This run uses the ASAP7 PDK with modified .lib files. The gates' delay, capacitance and power values were changed, so the results differ from those of the original ASAP7. The other PDK files (.lef, .gds, wire RC) are unchanged.

File: src/rtl/keystream_gen.sv
`default_nettype none
// keystream_gen: 32-bit key loader feeding a Galois LFSR that emits one keystream byte per valid/ready handshake.
// Build option KEYSTREAM_PREFETCH_EN adds a second byte buffer so generation overlaps the output hold.
module keystream_gen #(
   parameter int                LFSR_W = 32,
   parameter logic [LFSR_W-1:0] TAPS   = 32'h80200003,
   parameter int                WARMUP = 64
) (
   input  logic       clk,
   input  logic       rst_n,
   input  logic [7:0] key_in,
   input  logic       key_we,
   input  logic       key_go,
   input  logic       resync,
   output logic [7:0] ks_byte,
   output logic       ks_valid,
   input  logic       ks_ready,
   output logic       busy
);
   localparam int KEY_BYTES = LFSR_W / 8;
   localparam int KEY_W     = KEY_BYTES * 8;
   localparam int WCW       = (WARMUP > 0) ? $clog2(WARMUP + 1) : 1;
   localparam logic [WCW-1:0] WLAST = WCW'((WARMUP > 0) ? WARMUP - 1 : 0);

   typedef enum logic [1:0] {
      S_IDLE   = 2'd0,
      S_WARMUP = 2'd1,
      S_GEN    = 2'd2,
      S_HOLD   = 2'd3
   } state_t;

   state_t            r_state;
   state_t            w_state_nxt;
   logic [KEY_W-1:0]  r_key;
   logic [LFSR_W-1:0] r_lfsr;
   logic [LFSR_W-1:0] w_lfsr_step;
   logic [LFSR_W-1:0] w_seed;
   logic [WCW-1:0]    r_wcnt;
   logic [2:0]        r_bitcnt;
   logic [7:0]        r_shift;
   logic [7:0]        w_byte_new;
   logic [7:0]        r_ks_byte;
   logic              r_ks_valid;
   logic              w_done;
   logic              w_pop;
`ifdef KEYSTREAM_PREFETCH_EN
   logic [7:0]        r_buf;
   logic              r_buf_vld;
`endif

   assign w_lfsr_step = r_lfsr[0] ? ((r_lfsr >> 1) ^ TAPS) : (r_lfsr >> 1);
   // An all-zero key would lock the LFSR at zero forever.
   assign w_seed      = (r_key == '0) ? LFSR_W'(1) : r_key;
   assign w_byte_new  = {r_shift[6:0], r_lfsr[0]};
   assign w_done      = (r_state == S_GEN) && (r_bitcnt == 3'd7) && !resync;
   assign w_pop       = r_ks_valid && ks_ready;

   always_comb begin
      w_state_nxt = r_state;
      if (resync) begin
         w_state_nxt = S_IDLE;
      end else begin
         case (r_state)
            S_IDLE:   if (key_go) w_state_nxt = (WARMUP == 0) ? S_GEN : S_WARMUP;
            S_WARMUP: if (r_wcnt == WLAST) w_state_nxt = S_GEN;
`ifdef KEYSTREAM_PREFETCH_EN
            // Stop only when the output register and the spare buffer are both occupied.
            S_GEN:    if (w_done && r_ks_valid && !w_pop) w_state_nxt = S_HOLD;
`else
            S_GEN:    if (w_done) w_state_nxt = S_HOLD;
`endif
            S_HOLD:   if (ks_ready) w_state_nxt = S_GEN;
            default:  w_state_nxt = S_IDLE;
         endcase
      end
   end

   always_ff @(posedge clk or negedge rst_n) begin
      if (!rst_n) r_state <= S_IDLE;
      else        r_state <= w_state_nxt;
   end

   always_ff @(posedge clk or negedge rst_n) begin
      if (!rst_n) begin
         r_key    <= '0;
         r_lfsr   <= '0;
         r_wcnt   <= '0;
         r_bitcnt <= '0;
         r_shift  <= '0;
      end else if (resync) begin
         r_wcnt   <= '0;
         r_bitcnt <= '0;
      end else begin
         case (r_state)
            S_IDLE: begin
               if (key_go) begin
                  r_lfsr   <= w_seed;
                  r_wcnt   <= '0;
                  r_bitcnt <= '0;
               end else if (key_we) begin
                  r_key <= {r_key[KEY_W-9:0], key_in};
               end
            end
            S_WARMUP: begin
               r_lfsr <= w_lfsr_step;
               r_wcnt <= r_wcnt + WCW'(1);
            end
            S_GEN: begin
               r_lfsr   <= w_lfsr_step;
               r_shift  <= w_byte_new;
               r_bitcnt <= r_bitcnt + 3'd1;
            end
            default: ;
         endcase
      end
   end

`ifdef KEYSTREAM_PREFETCH_EN
   always_ff @(posedge clk or negedge rst_n) begin
      if (!rst_n) begin
         r_ks_byte  <= '0;
         r_ks_valid <= 1'b0;
         r_buf      <= '0;
         r_buf_vld  <= 1'b0;
      end else if (resync) begin
         r_ks_valid <= 1'b0;
         r_buf_vld  <= 1'b0;
      end else begin
         case ({w_done, w_pop})
            2'b11: begin
               if (r_buf_vld) begin
                  r_ks_byte <= r_buf;
                  r_buf     <= w_byte_new;
               end else begin
                  r_ks_byte <= w_byte_new;
               end
            end
            2'b10: begin
               if (!r_ks_valid) begin
                  r_ks_byte  <= w_byte_new;
                  r_ks_valid <= 1'b1;
               end else begin
                  r_buf      <= w_byte_new;
                  r_buf_vld  <= 1'b1;
               end
            end
            2'b01: begin
               if (r_buf_vld) begin
                  r_ks_byte <= r_buf;
                  r_buf_vld <= 1'b0;
               end else begin
                  r_ks_valid <= 1'b0;
               end
            end
            default: ;
         endcase
      end
   end
`else
   always_ff @(posedge clk or negedge rst_n) begin
      if (!rst_n) begin
         r_ks_byte  <= '0;
         r_ks_valid <= 1'b0;
      end else if (resync) begin
         r_ks_valid <= 1'b0;
      end else if (w_done) begin
         r_ks_byte  <= w_byte_new;
         r_ks_valid <= 1'b1;
      end else if (w_pop) begin
         r_ks_valid <= 1'b0;
      end
   end
`endif

   assign ks_byte  = r_ks_byte;
   assign ks_valid = r_ks_valid;
   assign busy     = (r_state == S_WARMUP) || (r_state == S_GEN);

endmodule
`default_nettype wire

File: config.mk
export PLATFORM = asap7
export DESIGN_NAME = keystream_gen
export DESIGN_NICKNAME = d
export VERILOG_FILES = /design/src/rtl/keystream_gen.sv
export SDC_FILE = /design/constraint.sdc
export NUM_CORES = 1
export LEC_CHECK = 0
export BUFFER_PORTS_ARGS = -buffer_cell BUFx2_ASAP7_75t_R
export CAP_MARGIN = 20
export CORE_ASPECT_RATIO = 1.25
export CORE_MARGIN = 1.5
export CORE_UTILIZATION = 55
export CORNER = TC
export CTS_BUF_LIST = BUFx16f_ASAP7_75t_R
export CTS_CLUSTER_SIZE = 10
export DETAILED_ROUTE_END_ITERATION = 8
export PLACE_DENSITY = 0.77
export SYNTH_ARGS = -nofsm -noshare
export SYNTH_HDL_FRONTEND = slang
export SYNTH_SLANG_ARGS = --single-unit
export TC_NLDM_LIB_FILES = /design/modified/asap7sc7p5t_AO_RVT_TT_nldm_211120.lib /design/modified/asap7sc7p5t_INVBUF_RVT_TT_nldm_220122.lib /design/modified/asap7sc7p5t_OA_RVT_TT_nldm_211120.lib /design/modified/asap7sc7p5t_SIMPLE_RVT_TT_nldm_211120.lib /design/modified/asap7sc7p5t_SEQ_RVT_TT_nldm_220123.lib
File: constraint.sdc
# times in ps, capacitances in fF
create_clock -name clk -period 580 [get_ports clk]
set_clock_uncertainty 15 [all_clocks]
set_input_delay 29 -clock clk [delete_from_list [all_inputs] [get_ports clk]]
set_output_delay 29 -clock clk [all_outputs]
set_load 10 [all_outputs]
File: asap7_excerpts/config.mk
# From asap7/config.mk (excerpt)
# A value set with ?= is a default, which the design's own settings replace.
export DONT_USE_CELLS          = *x1p*_ASAP7* *xp*_ASAP7*
export DONT_USE_CELLS          += SDF* ICG*
export MIN_ROUTING_LAYER       ?= M2
export MIN_CLK_ROUTING_LAYER   ?= M4
export MAX_ROUTING_LAYER       ?= M7
File: asap7_excerpts/tech.lef
# From asap7/lef/asap7_tech_1x_201209.lef (excerpt)
LAYER M1
  TYPE ROUTING ;
  DIRECTION VERTICAL ;
  PITCH 0.036 ;
  WIDTH 0.018 ;
END M1
LAYER M2
  TYPE ROUTING ;
  DIRECTION HORIZONTAL ;
  WIDTH 0.018 ;
  PITCH 0.045 0.036 ;
END M2
LAYER M3
  TYPE ROUTING ;
  DIRECTION VERTICAL ;
  PITCH 0.036 ;
  WIDTH 0.018 ;
END M3
LAYER M4
  TYPE ROUTING ;
  DIRECTION HORIZONTAL ;
  PITCH 0.048 ;
  WIDTH 0.024 ;
END M4
LAYER M5
  TYPE ROUTING ;
  DIRECTION VERTICAL ;
  PITCH 0.048 ;
  WIDTH 0.024 ;
END M5
LAYER M6
  TYPE ROUTING ;
  DIRECTION HORIZONTAL ;
  PITCH 0.064 ;
  WIDTH 0.032 ;
END M6
LAYER M7
  TYPE ROUTING ;
  DIRECTION VERTICAL ;
  PITCH 0.064 ;
  WIDTH 0.032 ;
  TYPE ROUTING ;
  DIRECTION VERTICAL ;
END M7
# From asap7/lef/asap7sc7p5t_28_R_1x_220121a.lef (excerpt)
SITE asap7sc7p5t
  CLASS CORE ;
  SIZE 0.054 BY 0.270 ;
END asap7sc7p5t
File: asap7_excerpts/setRC.tcl
# From asap7/setRC.tcl (excerpt)
# Resistance in kohm and capacitance in fF, per um of wire. Final timing uses extracted values instead.
set_layer_rc -layer M2 -resistance 4.62311E-02 -capacitance 1.84542E-01
set_layer_rc -layer M3 -resistance 3.63251E-02 -capacitance 1.53955E-01
set_layer_rc -layer M4 -resistance 2.03083E-02 -capacitance 1.89434E-01
set_layer_rc -layer M5 -resistance 1.93005E-02 -capacitance 1.71593E-01
set_layer_rc -layer M6 -resistance 1.18619E-02 -capacitance 1.76146E-01
set_layer_rc -layer M7 -resistance 1.25311E-02 -capacitance 1.47030E-01
set_wire_rc -signal -resistance 3.23151E-02 -capacitance 1.73323E-01
set_wire_rc -clock -resistance 5.13971E-02 -capacitance 1.44549E-01
File: asap7_excerpts/modified/cells.lib
/* modified .lib: these are not the original PDK's values */
/* Excerpt of the modified library that the flow read. Cells: for some kinds of gate, the type with
   the most instances after synthesis of run 1. It also covers part of the worst setup path after
   layout of run 1. Delay tables are given for some arcs of that path, cut to the rows and columns
   near its slews and loads. Where several tables fit an arc's edges, the slowest sets its delay;
   tables that set no delay on this path are left out. The other tables are samples, cut to their
   first index points. Units and nominal conditions, the same in each file, are given once.
   Everything else is left out. */
/* /design/modified/asap7sc7p5t_AO_RVT_TT_nldm_211120.lib (modified) */
library (asap7sc7p5t_AO_RVT_TT_nldm_211120) {
  delay_model : table_lookup;
  capacitive_load_unit (1,ff);
  leakage_power_unit : "1pW";
  time_unit : "1ps";
  voltage_unit : "1V";
  nom_voltage : 0.7;
  lu_table_template (delay_template_7x7_x1) {
    variable_1 : input_net_transition;
    variable_2 : total_output_net_capacitance;
  }
  power_lut_template (power_template_7x7_x1) {
    variable_1 : input_transition_time;
    variable_2 : total_output_net_capacitance;
  }
  cell (AOI21x1_ASAP7_75t_R) {
    area : 0.11664;
    leakage_power () {
      value : 105.376;
    }
    pin (Y) {
      direction : output;
      function : "(!A1 * !B) + (!A2 * !B)";
      timing () {
        related_pin : "A1";
        timing_sense : negative_unate;
        timing_type : combinational;
        cell_rise (delay_template_7x7_x1) {
          index_1 ("5, 10, 20");
          index_2 ("0.36, 0.72, 1.44");
          values ( \
            "13.7341, 16.3025, 21.2377", \
            "15.8304, 18.3745, 23.3393", \
            "18.9583, 22.021, 27.5381" \
          );
        }
      }
      internal_power () {
        related_pin : "B";
        when : "(!A1 * !A2)";
        rise_power (power_template_7x7_x1) {
          index_1 ("5, 10, 20");
          index_2 ("0.36, 0.72");
          values ( \
            "0.395705, 0.401862", \
            "0.386743, 0.394401", \
            "0.386334, 0.386239" \
          );
        }
      }
    }
    pin (A1) {
      direction : input;
      capacitance : 1.3239;
    }
    pin (A2) {
      direction : input;
      capacitance : 1.14631;
    }
    pin (B) {
      direction : input;
      capacitance : 1.3499;
    }
  }
}
/* /design/modified/asap7sc7p5t_INVBUF_RVT_TT_nldm_220122.lib (modified) */
library (asap7sc7p5t_INVBUF_RVT_TT_nldm_211120) {
  lu_table_template (delay_template_7x7_x1) {
    variable_1 : input_net_transition;
    variable_2 : total_output_net_capacitance;
  }
  cell (BUFx2_ASAP7_75t_R) {
    area : 0.0729;
    leakage_power () {
      value : 154.161;
    }
    pin (Y) {
      direction : output;
      function : "A";
    }
    pin (A) {
      direction : input;
      capacitance : 0.502222;
    }
  }
  cell (BUFx3_ASAP7_75t_R) {
    area : 0.08748;
    pin (Y) {
      direction : output;
      function : "A";
      timing () {
        related_pin : "A";
        timing_sense : positive_unate;
        timing_type : combinational;
        cell_rise (delay_template_7x7_x1) {
          index_1 ("80, 160");
          index_2 ("5.76, 11.52");
          values ( \
            "34.8111, 41.7672", \
            "43.4405, 50.4123" \
          );
        }
      }
    }
    pin (A) {
      direction : input;
      capacitance : 0.591815;
    }
  }
  cell (INVx1_ASAP7_75t_R) {
    area : 0.04374;
    leakage_power () {
      value : 37.3459;
    }
    pin (Y) {
      direction : output;
      function : "!A";
      timing () {
        related_pin : "A";
        timing_sense : negative_unate;
        timing_type : combinational;
        cell_rise (delay_template_7x7_x1) {
          index_1 ("5, 10");
          index_2 ("0.72, 1.44, 2.88");
          values ( \
            "10.1535, 14.4666, 22.896", \
            "12.7881, 17.0754, 25.45" \
          );
        }
      }
    }
    pin (A) {
      direction : input;
      capacitance : 0.650924;
    }
  }
}
/* /design/modified/asap7sc7p5t_OA_RVT_TT_nldm_211120.lib (modified) */
library (asap7sc7p5t_OA_RVT_TT_nldm_211120) {
  lu_table_template (delay_template_7x7_x1) {
    variable_1 : input_net_transition;
    variable_2 : total_output_net_capacitance;
  }
  cell (OA21x2_ASAP7_75t_R) {
    area : 0.10206;
    leakage_power () {
      value : 181.378;
    }
    pin (Y) {
      direction : output;
      function : "(A1 * B) + (A2 * B)";
      timing () {
        related_pin : "B";
        timing_sense : positive_unate;
        timing_type : combinational;
        when : "(A1 * !A2)";
        cell_rise (delay_template_7x7_x1) {
          index_1 ("10, 20, 40, 80");
          index_2 ("1.44, 2.88");
          values ( \
            "32.5799, 37.7998", \
            "35.83, 41.0416", \
            "41.5992, 46.8741", \
            "50.2576, 55.6761" \
          );
        }
      }
    }
    pin (A1) {
      direction : input;
      capacitance : 0.626793;
    }
    pin (A2) {
      direction : input;
      capacitance : 0.660927;
    }
    pin (B) {
      direction : input;
      capacitance : 0.647099;
    }
  }
}
/* /design/modified/asap7sc7p5t_SIMPLE_RVT_TT_nldm_211120.lib (modified) */
library (asap7sc7p5t_SIMPLE_RVT_TT_nldm_211120) {
  lu_table_template (delay_template_7x7_x1) {
    variable_1 : input_net_transition;
    variable_2 : total_output_net_capacitance;
  }
  power_lut_template (power_template_7x7_x1) {
    variable_1 : input_transition_time;
    variable_2 : total_output_net_capacitance;
  }
  cell (AND2x2_ASAP7_75t_R) {
    area : 0.08748;
    leakage_power () {
      value : 106.348;
    }
    pin (Y) {
      direction : output;
      function : "(A * B)";
      timing () {
        related_pin : "A";
        timing_sense : positive_unate;
        timing_type : combinational;
        cell_rise (delay_template_7x7_x1) {
          index_1 ("5, 10, 20");
          index_2 ("1.44, 2.88");
          values ( \
            "19.033, 22.5426", \
            "20.2194, 23.7184", \
            "22.4805, 25.9736" \
          );
        }
      }
      internal_power () {
        related_pin : "B";
        rise_power (power_template_7x7_x1) {
          index_1 ("5, 10");
          index_2 ("1.44, 2.88");
          values ( \
            "0.243385, 0.254403", \
            "0.238684, 0.249581" \
          );
        }
      }
    }
    pin (A) {
      direction : input;
      capacitance : 0.604158;
    }
    pin (B) {
      direction : input;
      capacitance : 0.657902;
    }
  }
  cell (NAND2x1_ASAP7_75t_R) {
    area : 0.08748;
    leakage_power () {
      value : 99.4467;
    }
    pin (Y) {
      direction : output;
      function : "(!A) + (!B)";
      timing () {
        related_pin : "B";
        timing_sense : negative_unate;
        timing_type : combinational;
        cell_rise (delay_template_7x7_x1) {
          index_1 ("40, 80, 160, 320");
          index_2 ("0.72, 1.44, 2.88");
          values ( \
            "20.62, 26.1143, 34.668", \
            "28.0171, 35.6079, 47.1958", \
            "38.8556, 49.058, 64.986", \
            "55.1251, 68.4038, 90.5087" \
          );
        }
      }
    }
    pin (A) {
      direction : input;
      capacitance : 0.92087;
    }
    pin (B) {
      direction : input;
      capacitance : 0.921008;
    }
  }
  cell (NOR2x1_ASAP7_75t_R) {
    area : 0.08748;
    leakage_power () {
      value : 62.3677;
    }
    pin (Y) {
      direction : output;
      function : "(!A * !B)";
      timing () {
        related_pin : "A";
        timing_sense : negative_unate;
        timing_type : combinational;
        cell_rise (delay_template_7x7_x1) {
          index_1 ("5, 10");
          index_2 ("0.72, 1.44");
          values ( \
            "9.59102, 12.4904", \
            "11.1448, 14.0671" \
          );
        }
      }
    }
    pin (A) {
      direction : input;
      capacitance : 1.23167;
    }
    pin (B) {
      direction : input;
      capacitance : 1.25113;
    }
  }
  cell (OR3x1_ASAP7_75t_R) {
    area : 0.08748;
    leakage_power () {
      value : 119.532;
    }
    pin (Y) {
      direction : output;
      function : "(A) + (B) + (C)";
    }
    pin (A) {
      direction : input;
      capacitance : 0.567849;
    }
    pin (B) {
      direction : input;
      capacitance : 0.53094;
    }
    pin (C) {
      direction : input;
      capacitance : 0.531214;
    }
  }
  cell (OR4x1_ASAP7_75t_R) {
    area : 0.10206;
    pin (Y) {
      direction : output;
      function : "(A) + (B) + (C) + (D)";
      timing () {
        related_pin : "D";
        timing_sense : positive_unate;
        timing_type : combinational;
        cell_fall (delay_template_7x7_x1) {
          index_1 ("20, 40, 80");
          index_2 ("0.72, 1.44");
          values ( \
            "53.7866, 59.3342", \
            "58.4272, 63.9586", \
            "65.0872, 70.7914" \
          );
        }
      }
    }
    pin (A) {
      direction : input;
      capacitance : 0.572328;
    }
    pin (B) {
      direction : input;
      capacitance : 0.529781;
    }
    pin (C) {
      direction : input;
      capacitance : 0.525866;
    }
    pin (D) {
      direction : input;
      capacitance : 0.544543;
    }
  }
  cell (TIEHIx1_ASAP7_75t_R) {
    area : 0.04374;
    leakage_power () {
      value : 1.06097;
    }
    pin (H) {
      direction : output;
      function : "1";
    }
  }
  cell (XOR2x2_ASAP7_75t_R) {
    area : 0.16038;
    leakage_power () {
      value : 232.116;
    }
    pin (Y) {
      direction : output;
      function : "(A * !B) + (!A * B)";
      timing () {
        related_pin : "A";
        timing_sense : positive_unate;
        timing_type : combinational;
        when : "!B";
        cell_rise (delay_template_7x7_x1) {
          index_1 ("5, 10, 20");
          index_2 ("1.44, 2.88");
          values ( \
            "26.4289, 30.9112", \
            "27.813, 32.2921", \
            "30.3792, 34.8375" \
          );
        }
      }
    }
    pin (A) {
      direction : input;
      capacitance : 0.920837;
    }
    pin (B) {
      direction : input;
      capacitance : 0.972031;
    }
  }
}
/* /design/modified/asap7sc7p5t_SEQ_RVT_TT_nldm_220123.lib (modified) */
library (asap7sc7p5t_SEQ_RVT_TT_nldm_220123) {
  lu_table_template (delay_template_7x7) {
    variable_1 : input_net_transition;
    variable_2 : total_output_net_capacitance;
  }
  power_lut_template (passive_power_template_7x1) {
    variable_1 : input_transition_time;
  }
  cell (DFFASRHQNx1_ASAP7_75t_R) {
    area : 0.37908;
    leakage_power () {
      value : 199.103;
    }
    pin (QN) {
      direction : output;
      function : "IQN";
      timing () {
        related_pin : "CLK";
        timing_sense : non_unate;
        timing_type : rising_edge;
        cell_rise (delay_template_7x7) {
          index_1 ("10, 20");
          index_2 ("5.76, 11.52");
          values ( \
            "126.108, 163.983", \
            "131.347, 169.254" \
          );
        }
      }
    }
    pin (CLK) {
      direction : input;
      capacitance : 0.486044;
      internal_power () {
        when : "(!D * !RESETN * !SETN * !QN)";
        rise_power (passive_power_template_7x1) {
          index_1 ("5, 10");
          values ( \
            "0.357799, 0.353905" \
          );
        }
      }
    }
    pin (D) {
      direction : input;
      capacitance : 0.589763;
    }
    pin (RESETN) {
      direction : input;
      capacitance : 0.776779;
    }
    pin (SETN) {
      direction : input;
      capacitance : 1.13342;
    }
    ff (IQN,IQNN) {
      clear : "!SETN";
      clocked_on : "CLK";
      next_state : "!D";
      preset : "!RESETN";
    }
  }
}
The following results are with the modified .lib, not the original.
======== The excerpt's cells in the synthesized netlist of run 1 ========
cells by type
  cell              count  total area (um^2)
  DFFASRHQNx1       92     34.875
  AOI21x1           68     7.932
  AND2x2            41     3.587
  NOR2x1            40     3.499
  BUFx2             25     1.822
  INVx1             24     1.050
  OA21x2            19     1.939
  NAND2x1           18     1.575
  OR3x1             6      0.525
  OR4x1             5      0.510
  BUFx3             5      0.437
  XOR2x2            3      0.481
  TIEHIx1           1      0.044
  other types (15)  103    9.769
  total             450    68.045

======== Slew, load and delay along the final worst setup path of run 1 ========
Loads are pin plus wire capacitance. Wire resistance can move a delay away from a plain table lookup.
launch
  path kind ............................... reg2reg
  clock arrival at the launching flip-flop .. 40.9 ps
arc by arc
  cell         pins     edges       input wire delay (ps)  input slew (ps)  fanout  load capacitance (fF)  cell delay (ps)
  DFFASRHQNx1  CLK->QN  rise->rise  0.0                    10.6             9       6.78                   132.9
  BUFx3        A->Y     rise->rise  0.7                    115.0            13      10.72                  43.6
  NAND2x1      B->Y     rise->fall  0.8                    34.9             3       1.93                   20.8
  BUFx3        A->Y     fall->fall  0.1                    33.1             17      20.95                  40.3
  OR4x1        D->Y     fall->fall  1.0                    50.8             1       1.29                   64.6
  BUFx6f       A->Y     fall->fall  0.1                    25.0             38      43.58                  31.4
  NAND2x1      B->Y     fall->rise  19.9                   80.2             1       0.85                   29.4
  OA21x2       B->Y     rise->rise  0.1                    32.7             1       0.68                   36.7
end of the path
  arrival ................................. 463.3 ps
  data required time ...................... 576.3 ps
  slack ................................... 113.0 ps

The following results are with the modified .lib, not the original.
==> results of run 1 <==
==> worst min-delay path, stage by stage <==
cell and delay [ps]:
BUFx2 11, BUFx2 13, BUFx2 75
==> area by class of cell <==
class                      count  area, um2
clock buffer                   9      2.887
timing repair buffer          46      3.689
multi-input combinational    301      29.60
sequential                    92      34.88
tap                           90      2.624
inverter                      25      1.123
clock inverter                 7     0.5395
fill                         588      41.36
tie                           92      4.024
==> cell families (layout without fill, tap and decap cells) <==
kind of cell	Yosys count	in the layout	share of synthesized area, %
and+or+nand+nor	160	160	21.19
AOI/OAI and AO/OA	138	138	21.60
DFF	92	92	51.25
buffers and inverters	56	87	5.185
xor gates and xnor gates	3	3	0.7071
other	1	92	0.06428
==> worst max-delay path by stage <==
stage                       endpoint  slack, ps  cells after the start
after floorplan           r_state[1]        209                      4
after global placement      r_key[6]        133                      7
after detailed placement    r_key[2]        128                      7
after CTS                   r_key[2]        128                      7
after global routing        r_key[2]        108                      7
final                       r_key[7]        113                      7
==> Yosys cell counts, drive strengths merged <==
cell | instances | area [um2]
AND2 | 41 | 3.587
AND3 | 34 | 2.974
AND4 | 5 | 0.5103
AND5 | 5 | 0.5832
AO21 | 41 | 3.587
AO22 | 1 | 0.1312
AO32 | 3 | 0.3499
AOI21 | 68 | 7.932
AOI22 | 1 | 0.1458
BUF | 31 | 2.406
DFFASRHQN | 92 | 34.88
INV | 25 | 1.123
NAND2 | 18 | 1.575
NAND3 | 1 | 0.1604
NOR2 | 40 | 3.499
OA21 | 19 | 1.939
OA211 | 2 | 0.2333
OAI21 | 2 | 0.2333
OAI22 | 1 | 0.1458
OR2 | 3 | 0.2624
OR3 | 6 | 0.5249
OR4 | 5 | 0.5103
OR5 | 2 | 0.2333
TIEHI | 1 | 0.04374
XOR2 | 3 | 0.4811
==> metrics by stage <==
stage               cell area [um2]  cells  power [uW]  hold WS, ps
floorplan                     72.03    541       537.2       -19.01
global route                  79.36    662       856.7        9.824
CTS                           79.36    662       840.1        8.328
global placement              75.06    634       557.2        33.64
finish                        79.36    662       839.3        7.113
detailed placement            75.06    634       560.2        32.60
==> metal layers <==
metal | global-route usage [%] | share of wire (%) | vias to the layer above | wire length (um)
M1 | - | - | 1669 | -
M2 | 16.47 | 35 | 2556 | 411
M3 | 15.96 | 56 | 220 | 653
M4 | 1.685 | 7.2 | 24 | 84
M5 | 1.921 | 2.0 | 0 | 24
M6 | 0 | 0 | 0 | 0
M7 | 0 | 0 | - | 0
==> registers in the layout (all words and copies together), names as in the netlist <==
register	count
r_bitcnt	3
r_state	2
r_lfsr	32
r_wcnt	7
ks_valid	1
ks_byte	8
r_key	32
r_shift	7
==> power groups by stage <==
stage	clock (uW)	combinational (uW)	sequential, uW
floorplan	0	173	365
global placement	0	183	374
detailed placement	0	186	374
CTS	281	189	370
global route	286	197	374
finish	280	189	370
==> timing repair <==
action,4_1_cts,5_1_grt
setup buffers,0,0
hold buffers,12,0
hold endpoints to repair,59,0
==> run_results.csv, run 1 <==
group,metric,value,unit
status,status,"finished clean",
sta,setup-tns-final,0,ps
setup_path,crit_path_end_kind,"flip-flop",
die,core,120.7,um2
sta,setup_slack,113.0,ps
synthesis,syn-cell-area,68.05,um2
power,vdd_ir_drop_max,4.056,mV
power,switching_share,26.01,%
global_routing,grt_max_degree,49,
cts,ctsResizeCount,0,
setup_path,crit_required,576,ps
synthesis,syn_inst,450,
die,initial_utilization,56.37,%
power,cellInternalPower,621.0,uW
sta,period_needed,467.0,ps
setup_path,arrival,463,ps
sta,max_freq,2.141,GHz
die,row_count,45,
cts,h-tree-depth,3,
setup_path,worst_r2r_path_depth,7,
drt,dr.first_iter.drc_count,98,
synthesis,synth_cell_types,28,
run,drv_cap,0,
die,die_x,12.95,um
sta,period_share,80.51,%
min_path,min_path_type,"in2async",
sta,tightest_slew,210.8,ps
final_layout,synthToLayoutAreaGrowth,16.63,%
synthesis,syn-mean-instance-area,0.1512,um2
global_routing,grt_pass1_wl,1.980,mm
final_layout,antenna_cells,0,
power,leakage,0.04681,uW
die,io_pins,24,
setup_path,cpMaxStageDelayCell,"DFFASRHQNx1",
synthesis,yosysWarnings,1,
setup_path,crit_chain,"BUFx3, NAND2x1, BUFx3, OR4x1, BUFx6f, NAND2x1, OA21x2",
die,die_area,199.9,um2
final_layout,final_layout_size_suffix_gt1_share,22.73,%
sta,final_hold_viol_count,0,
drt,viasPerCell,6.751,
setup_path,cp_max_fo,38,
setup_path,critPathLaunchType,"flip-flop",
sta,slew_viol_final,0,
placed_design,dp_hpwl,837.7,um
drt,vias,4469,
drt,firstDrtPassIters,3,
final_layout,finalNetCount,581,
drt,drc_errors,0,
cts,worstSkewPairLatency,42,ps
sta,setup_viol,0,
setup_path,critPathTopFamily,"flip-flops",
setup_path,r2r-start,"r_state[1]",
synthesis,ys_ff_latch,92,
setup_path,crit_type,"reg2reg",
placed_design,gp_congestion,0.5195,
cts,clockBufferDepth,2,
setup_path,max_stage_delay,133,ps
global_routing,grt_usage,7.435,%
setup_path,timing.reg2reg.setup_slack,113,ps
synthesis,yosysSeqAreaShare,51.25,%
global_routing,overflow,0,
placed_design,dpl_worst_slack,128.1,ps
power,power.density,10580,nW/um2
drt,wirelength,1.174,mm
cts,cts_buffers,9,
power,clkPwrFrac,33.3,%
cts,clkSlewWorstSetupHoldPaths,11,ps
power,seq_power_share,44.1,%
die,fp.dieH,15.44,um
drt,ant_nets,0,
power,total_switching_power,218.3,uW
setup_path,cp_num_buf_inv,3,
placed_design,portBuffers,23,
final_layout,finish.utilization,65.74,%
sta,rsz0062_at_grt,"no",
cts,cts_tree,"built",
sta,slew_headroom,34.13,%
setup_path,r2r_end,"r_key[7]",
setup_path,startpoint,"r_state[1]",
cts,cts_sinks,92,
drt,wire_per_inst,1.773,um
global_routing,grt_pass1_vias,4145,
final_layout,final_cell_mix,"DFFASRHQNx1, TIEHIx1, AOI21x1",
power,comb_power_share,22.5,%
cts,cts_root_buffer,"BUFx16f",
Note: power is estimated with default switching activity, not from simulation.
==> inputs of run 2 (changes only) <==
--- a/config.mk
+++ b/config.mk
@@ -14,7 +14,7 @@
 export CTS_BUF_LIST = BUFx16f_ASAP7_75t_R
 export CTS_CLUSTER_SIZE = 10
 export DETAILED_ROUTE_END_ITERATION = 8
-export PLACE_DENSITY = 0.77
+export PLACE_DENSITY = 0.79
 export SYNTH_ARGS = -nofsm -noshare
 export SYNTH_HDL_FRONTEND = slang
 export SYNTH_SLANG_ARGS = --single-unit
==> constraint.sdc (replaced) <==
# times in ps, capacitances in fF
create_clock -name clk -period 410 [get_ports clk]
set_clock_uncertainty 15 [all_clocks]
set_input_delay 20.5 -clock clk [delete_from_list [all_inputs] [get_ports clk]]
set_output_delay 20.5 -clock clk [all_outputs]
set_load 10 [all_outputs]
The following results are with the modified .lib, not the original.
==> run_results.csv, run 2 (same netlist as run 1, synthesis figures left out) <==
group,metric,value,unit
sta,hold_ws,-1.873,ps
power,total_switching_power,313.2,uW
cts,cts_tree,"built",
final_layout,final_layout_size_suffix_gt1_share,24.49,%
die,core,120.7,um2
global_routing,grt_max_degree,90,
sta,period_needed,386.4,ps
cts,h-tree-depth,3,
drt,wl_m3,675,um
sta,rsz0062_at_grt,"no",
die,io_pins,24,
setup_path,crit_path_end_kind,"flip-flop",
final_layout,instances_no_fill,674,
cts,clkSlewWorstSetupHoldPaths,11,ps
drt,dr.first_iter.drc_count,140,
setup_path,cp_num_buf_inv,2,
global_routing,overflow,0,
placed_design,dp_cells,645,
final_layout,finalNetCount,593,
placed_design,dpl_worst_slack,29.51,ps
cts,clockBufferDepth,2,
final_layout,finish.utilization,66.97,%
status,status,"finished with violations",
drt,vias,4450,
status,violations,"hold timing",
sta,period_share,94.25,%
placed_design,gp_congestion,0.5244,
global_routing,grt_pass1_vias,4162,
cts,cts_setup_buffers,0,
setup_path,crit_required,396,ps
final_layout,final_cell_mix,"DFFASRHQNx1, TIEHIx1, AOI21x1",
cts,cts_buffers,9,
setup_path,max_stage_delay,95,ps
min_path,min_path_type,"in2async",
setup_path,crit_type,"reg2reg",
final_layout,synthToLayoutAreaGrowth,18.81,%
die,initial_utilization,56.37,%
power,switching_share,26.12,%
setup_path,crit_chain,"BUFx6f, INVx1, OR4x1, AND2x2, AOI21x1",
drt,drc_errors,0,
run,drv_cap,0,
sta,slew_viol_final,0,
drt,viasPerCell,6.602,
cts,cts_root_buffer,"BUFx16f",
setup_path,cpMaxStageDelayCell,"DFFASRHQNx1",
drt,wirelength,1.203,mm
die,die_x,12.95,um
die,fp.dieH,15.44,um
placed_design,dp_hpwl,845.9,um
setup_path,cp_max_fo,41,
drt,wl_m2,428,um
sta,tightest_slew,177.2,ps
power,power.density,14830,nW/um2
power,seq_power_share,43.6,%
power,vdd_ir_drop_max,5.484,mV
sta,setup-tns-final,0,ps
die,row_count,45,
power,clkPwrFrac,33.5,%
global_routing,grt_pass1_wl,2.005,mm
power,comb_power_share,22.9,%
placed_design,portBuffers,23,
setup_path,critPathTopFamily,"simple AND/OR/NAND/NOR gates",
global_routing,grt_usage,7.572,%
sta,slew_headroom,44.61,%
final_layout,antenna_cells,0,
sta,max_freq,2.588,GHz
drt,wire_per_inst,1.785,um
die,die_area,199.9,um2
power,leakage,0.04945,uW
setup_path,arrival,372,ps
power,cellInternalPower,885.6,uW
drt,ant_nets,0,
sta,final_hold_viol_count,8,
sta,setup_viol,0,
drt,firstDrtPassIters,3,
drt,wl_m4,80,um
sta,setup_slack,23.57,ps
setup_path,critPathLaunchType,"flip-flop",
cts,worstSkewPairLatency,43,ps
cts,cts_sinks,92,
## run 2: cell count changes in the layout (fill, tap and decap cells not counted), sizes merged
cell     before  now
INV          32   31
BUF          55   67
CKINVDC       0    1
## run 2: tightest hold or removal path: cells and delay by family
family,cells,cell delay (ps)
buffers and inverters,5,89
## run 2: power groups by stage
stage	sequential (uW)	combinational, uW	clock [uW]
after detailed placement	528	269	0
after global placement	527	266	0
after floorplan	516	244	0
after global routing	527	285	412
final	523	274	402
after CTS	523	274	404
## run 2: layout make-up
type,count,area (um2)
Fill cell,591,39.88
Multi-Input combinational cell,301,29.60
Clock buffer,9,2.887
Inverter,25,1.123
Timing Repair Buffer,58,4.899
Tie cell,92,4.024
Clock inverter,7,0.8165
Tap cell,90,2.624
Sequential cell,92,34.88
## run 2: per-layer routing
| metal | vias to the layer above | global-route usage [%] | part of all wire (%) |
|---|---|---|---|
| M1 | 1693 | - | - |
| M2 | 2552 | 16.39 | 36 |
| M3 | 184 | 16.58 | 56 |
| M4 | 21 | 1.966 | 6.7 |
| M5 | 0 | 1.683 | 1.5 |
| M6 | 0 | 0 | 0 |
| M7 | - | 0 | 0 |
## run 2: through the flow
stage	instance area [um2]	total power, uW
final	80.85	1199
after global routing	80.85	1224
after CTS	80.85	1200
after detailed placement	76.20	797.4
after global placement	76.20	792.8
after floorplan	72.03	760.0
## run 2: worst paths after layout
path	from	to	slack, ps	cells after the start
max	r_state[0]	ks_byte[5]	24	5
min	rst_n	ks_byte[5]	-2	5
max reg2reg	r_state[0]	ks_byte[5]	24	5
min reg2reg	r_bitcnt[1]	r_bitcnt[1]	89	2
max in group asynchronous	rst_n	r_shift[2]	295	6
min in group clk	resync	r_wcnt[0]	3	3
## run 2: what timing repair did
| item | CTS | global route |
|---|---|---|
| hold buffers | 13 | 0 |
| hold endpoints to repair | 103 | 0 |
| gates resized for setup | 0 | 0 |
==> inputs of run 3 (changes only) <==
--- a/config.mk
+++ b/config.mk
@@ -11,7 +11,7 @@
 export CORE_MARGIN = 1.5
 export CORE_UTILIZATION = 55
 export CORNER = TC
-export CTS_BUF_LIST = BUFx16f_ASAP7_75t_R
+export CTS_BUF_LIST = BUFx4_ASAP7_75t_R
 export CTS_CLUSTER_SIZE = 10
 export DETAILED_ROUTE_END_ITERATION = 8
 export PLACE_DENSITY = 0.79
The following results are with the modified .lib, not the original.
==> run_results.csv, run 3 (same netlist as run 1, synthesis figures left out) <==
group,metric,value,unit
status,status,"finished clean",
cts,cts_sinks,92,
final_layout,finalNetCount,614,
setup_path,crit_type,"reg2reg",
cts,cts_tree,"built",
power,seq_power_share,52.2,%
final_layout,antenna_cells,0,
power,cellInternalPower,693.5,uW
power,leakage,0.04738,uW
global_routing,grt_max_degree,93,
setup_path,max_stage_delay,102,ps
setup_path,crit_path_end_kind,"flip-flop",
setup_path,crit_chain,"BUFx6f, NAND2x1, OR4x1, BUFx6f, NAND2x1, OA21x2, BUFx2",
power,switching_share,30.16,%
placed_design,dpl_worst_slack,29.51,ps
final_layout,synthToLayoutAreaGrowth,18.32,%
sta,period_share,95.92,%
sta,slew_headroom,57.16,%
cts,clockBufferDepth,2,
final_layout,regArea,34.88,um2
sta,max_freq,2.543,GHz
die,initial_utilization,56.37,%
drt,dr.first_iter.drc_count,160,
power,total_switching_power,299.5,uW
sta,setup_slack,16.72,ps
sta,period_needed,393.3,ps
drt,wire_per_inst,1.784,um
placed_design,dp_hpwl,845.9,um
drt,vias,4625,
placed_design,portBuffers,23,
drt,drc_errors,0,
cts,h-tree-depth,3,
drt,firstDrtPassIters,4,
sta,tightest_slew,137.1,ps
final_layout,nFillCells,608,
power,vdd_ir_drop_max,3.831,mV
cts,worstSkewPairLatency,58,ps
power,clkPwrFrac,18.7,%
setup_path,cpMaxStageDelayCell,"DFFASRHQNx1",
sta,final_hold_viol_count,0,
die,fp.dieH,15.44,um
sta,setup-tns-final,0,ps
cts,holdBufCountCts,34,
drt,wirelength,1.240,mm
setup_path,critPathLaunchType,"flip-flop",
cts,cts_buffers,9,
sta,hold_ws,4.671,ps
die,die_area,199.9,um2
global_routing,grt_pass1_wl,2.045,mm
sta,rsz0062_at_grt,"no",
cts,cts_setup_buffers,0,
final_layout,multi_input_area,29.60,um2
die,row_count,45,
final_layout,final_layout_size_suffix_gt1_share,27.11,%
die,die_x,12.95,um
final_layout,final_cell_mix,"DFFASRHQNx1, TIEHIx1, AOI21x1",
cts,clkSlewWorstSetupHoldPaths,26,ps
setup_path,cp_max_fo,39,
drt,viasPerCell,6.655,
sta,setup_viol,0,
global_routing,grt_usage,7.705,%
setup_path,arrival,413,ps
min_path,min_path_type,"in2reg",
placed_design,gp_congestion,0.5244,
power,comb_power_share,29.1,%
die,core,120.7,um2
power,power.density,12330,nW/um2
die,io_pins,24,
global_routing,overflow,0,
sta,slew_viol_final,0,
global_routing,grt_pass1_vias,4292,
run,drv_cap,0,
setup_path,crit_required,430,ps
drt,ant_nets,0,
cts,cts_root_buffer,"BUFx4",
run 3: changes by cell type in the layout (fill, tap and decap cells not counted), sizes merged:
| cell | delta |
|---|---|
| BUF | +21 |
run 3: power groups by stage:
stage,Clock [uW],Combinational (uW),Sequential [uW]
CTS,187,288,518
floorplan,0,244,516
global placement,0,266,527
finish,185,289,518
global route,195,301,523
detailed placement,0,269,528
run 3: layer usage:
layer | track usage (%) | part of all wire [%] | wire (um)
M2 | 16.47 | 35 | 433
M3 | 17.06 | 56 | 695
M4 | 1.344 | 6.6 | 82
M5 | 2.317 | 2.3 | 28
M6 | 0 | 0 | 0
M7 | 0 | 0 | 0
run 3: final timing paths:
kind	slack, ps	from	depth (start not counted)	endpoint
hold / removal	5	ks_ready	4	ks_valid
setup reg to reg	17	r_state[1]	7	r_key[4]
max in group asynchronous	314	rst_n	7	r_lfsr[9]
hold reg to reg	88	r_bitcnt[1]	2	r_bitcnt[1]
min in group asynchronous	8	rst_n	7	ks_byte[4]
setup / recovery	17	r_state[1]	7	r_key[4]
run 3: cell type report:
type                       instances  share of cell area, %
sequential                        92                  43.32
multi-input combinational        301                  36.76
timing repair buffer              79                  8.113
tie                               92                  4.998
tap                               90                  3.260
inverter                          25                  1.394
clock buffer                       9                  1.141
clock inverter                     7                  1.014
run 3: metrics by stage:
stage / cell area, um2 / instances / total power [uW] / util [%]
floorplan: 72.03 / 541 / 760.0 / -
global placement: 76.20 / 645 / 792.8 / 63.12
detailed placement: 76.20 / 645 / 797.4 / 63.12
CTS: 80.51 / 695 / 992.5 / 66.69
global route: 80.51 / 695 / 1018 / 66.69
finish: 80.51 / 695 / 993.1 / 66.69
run 3: worst max-delay path: cells and delay by family (launching register included):
kind                   cells  cell delay, ps
and+or+nand+nor            3             113
DFF                        1             102
buffers and inverters      3              85
AOI/OAI and AO/OA          1              37
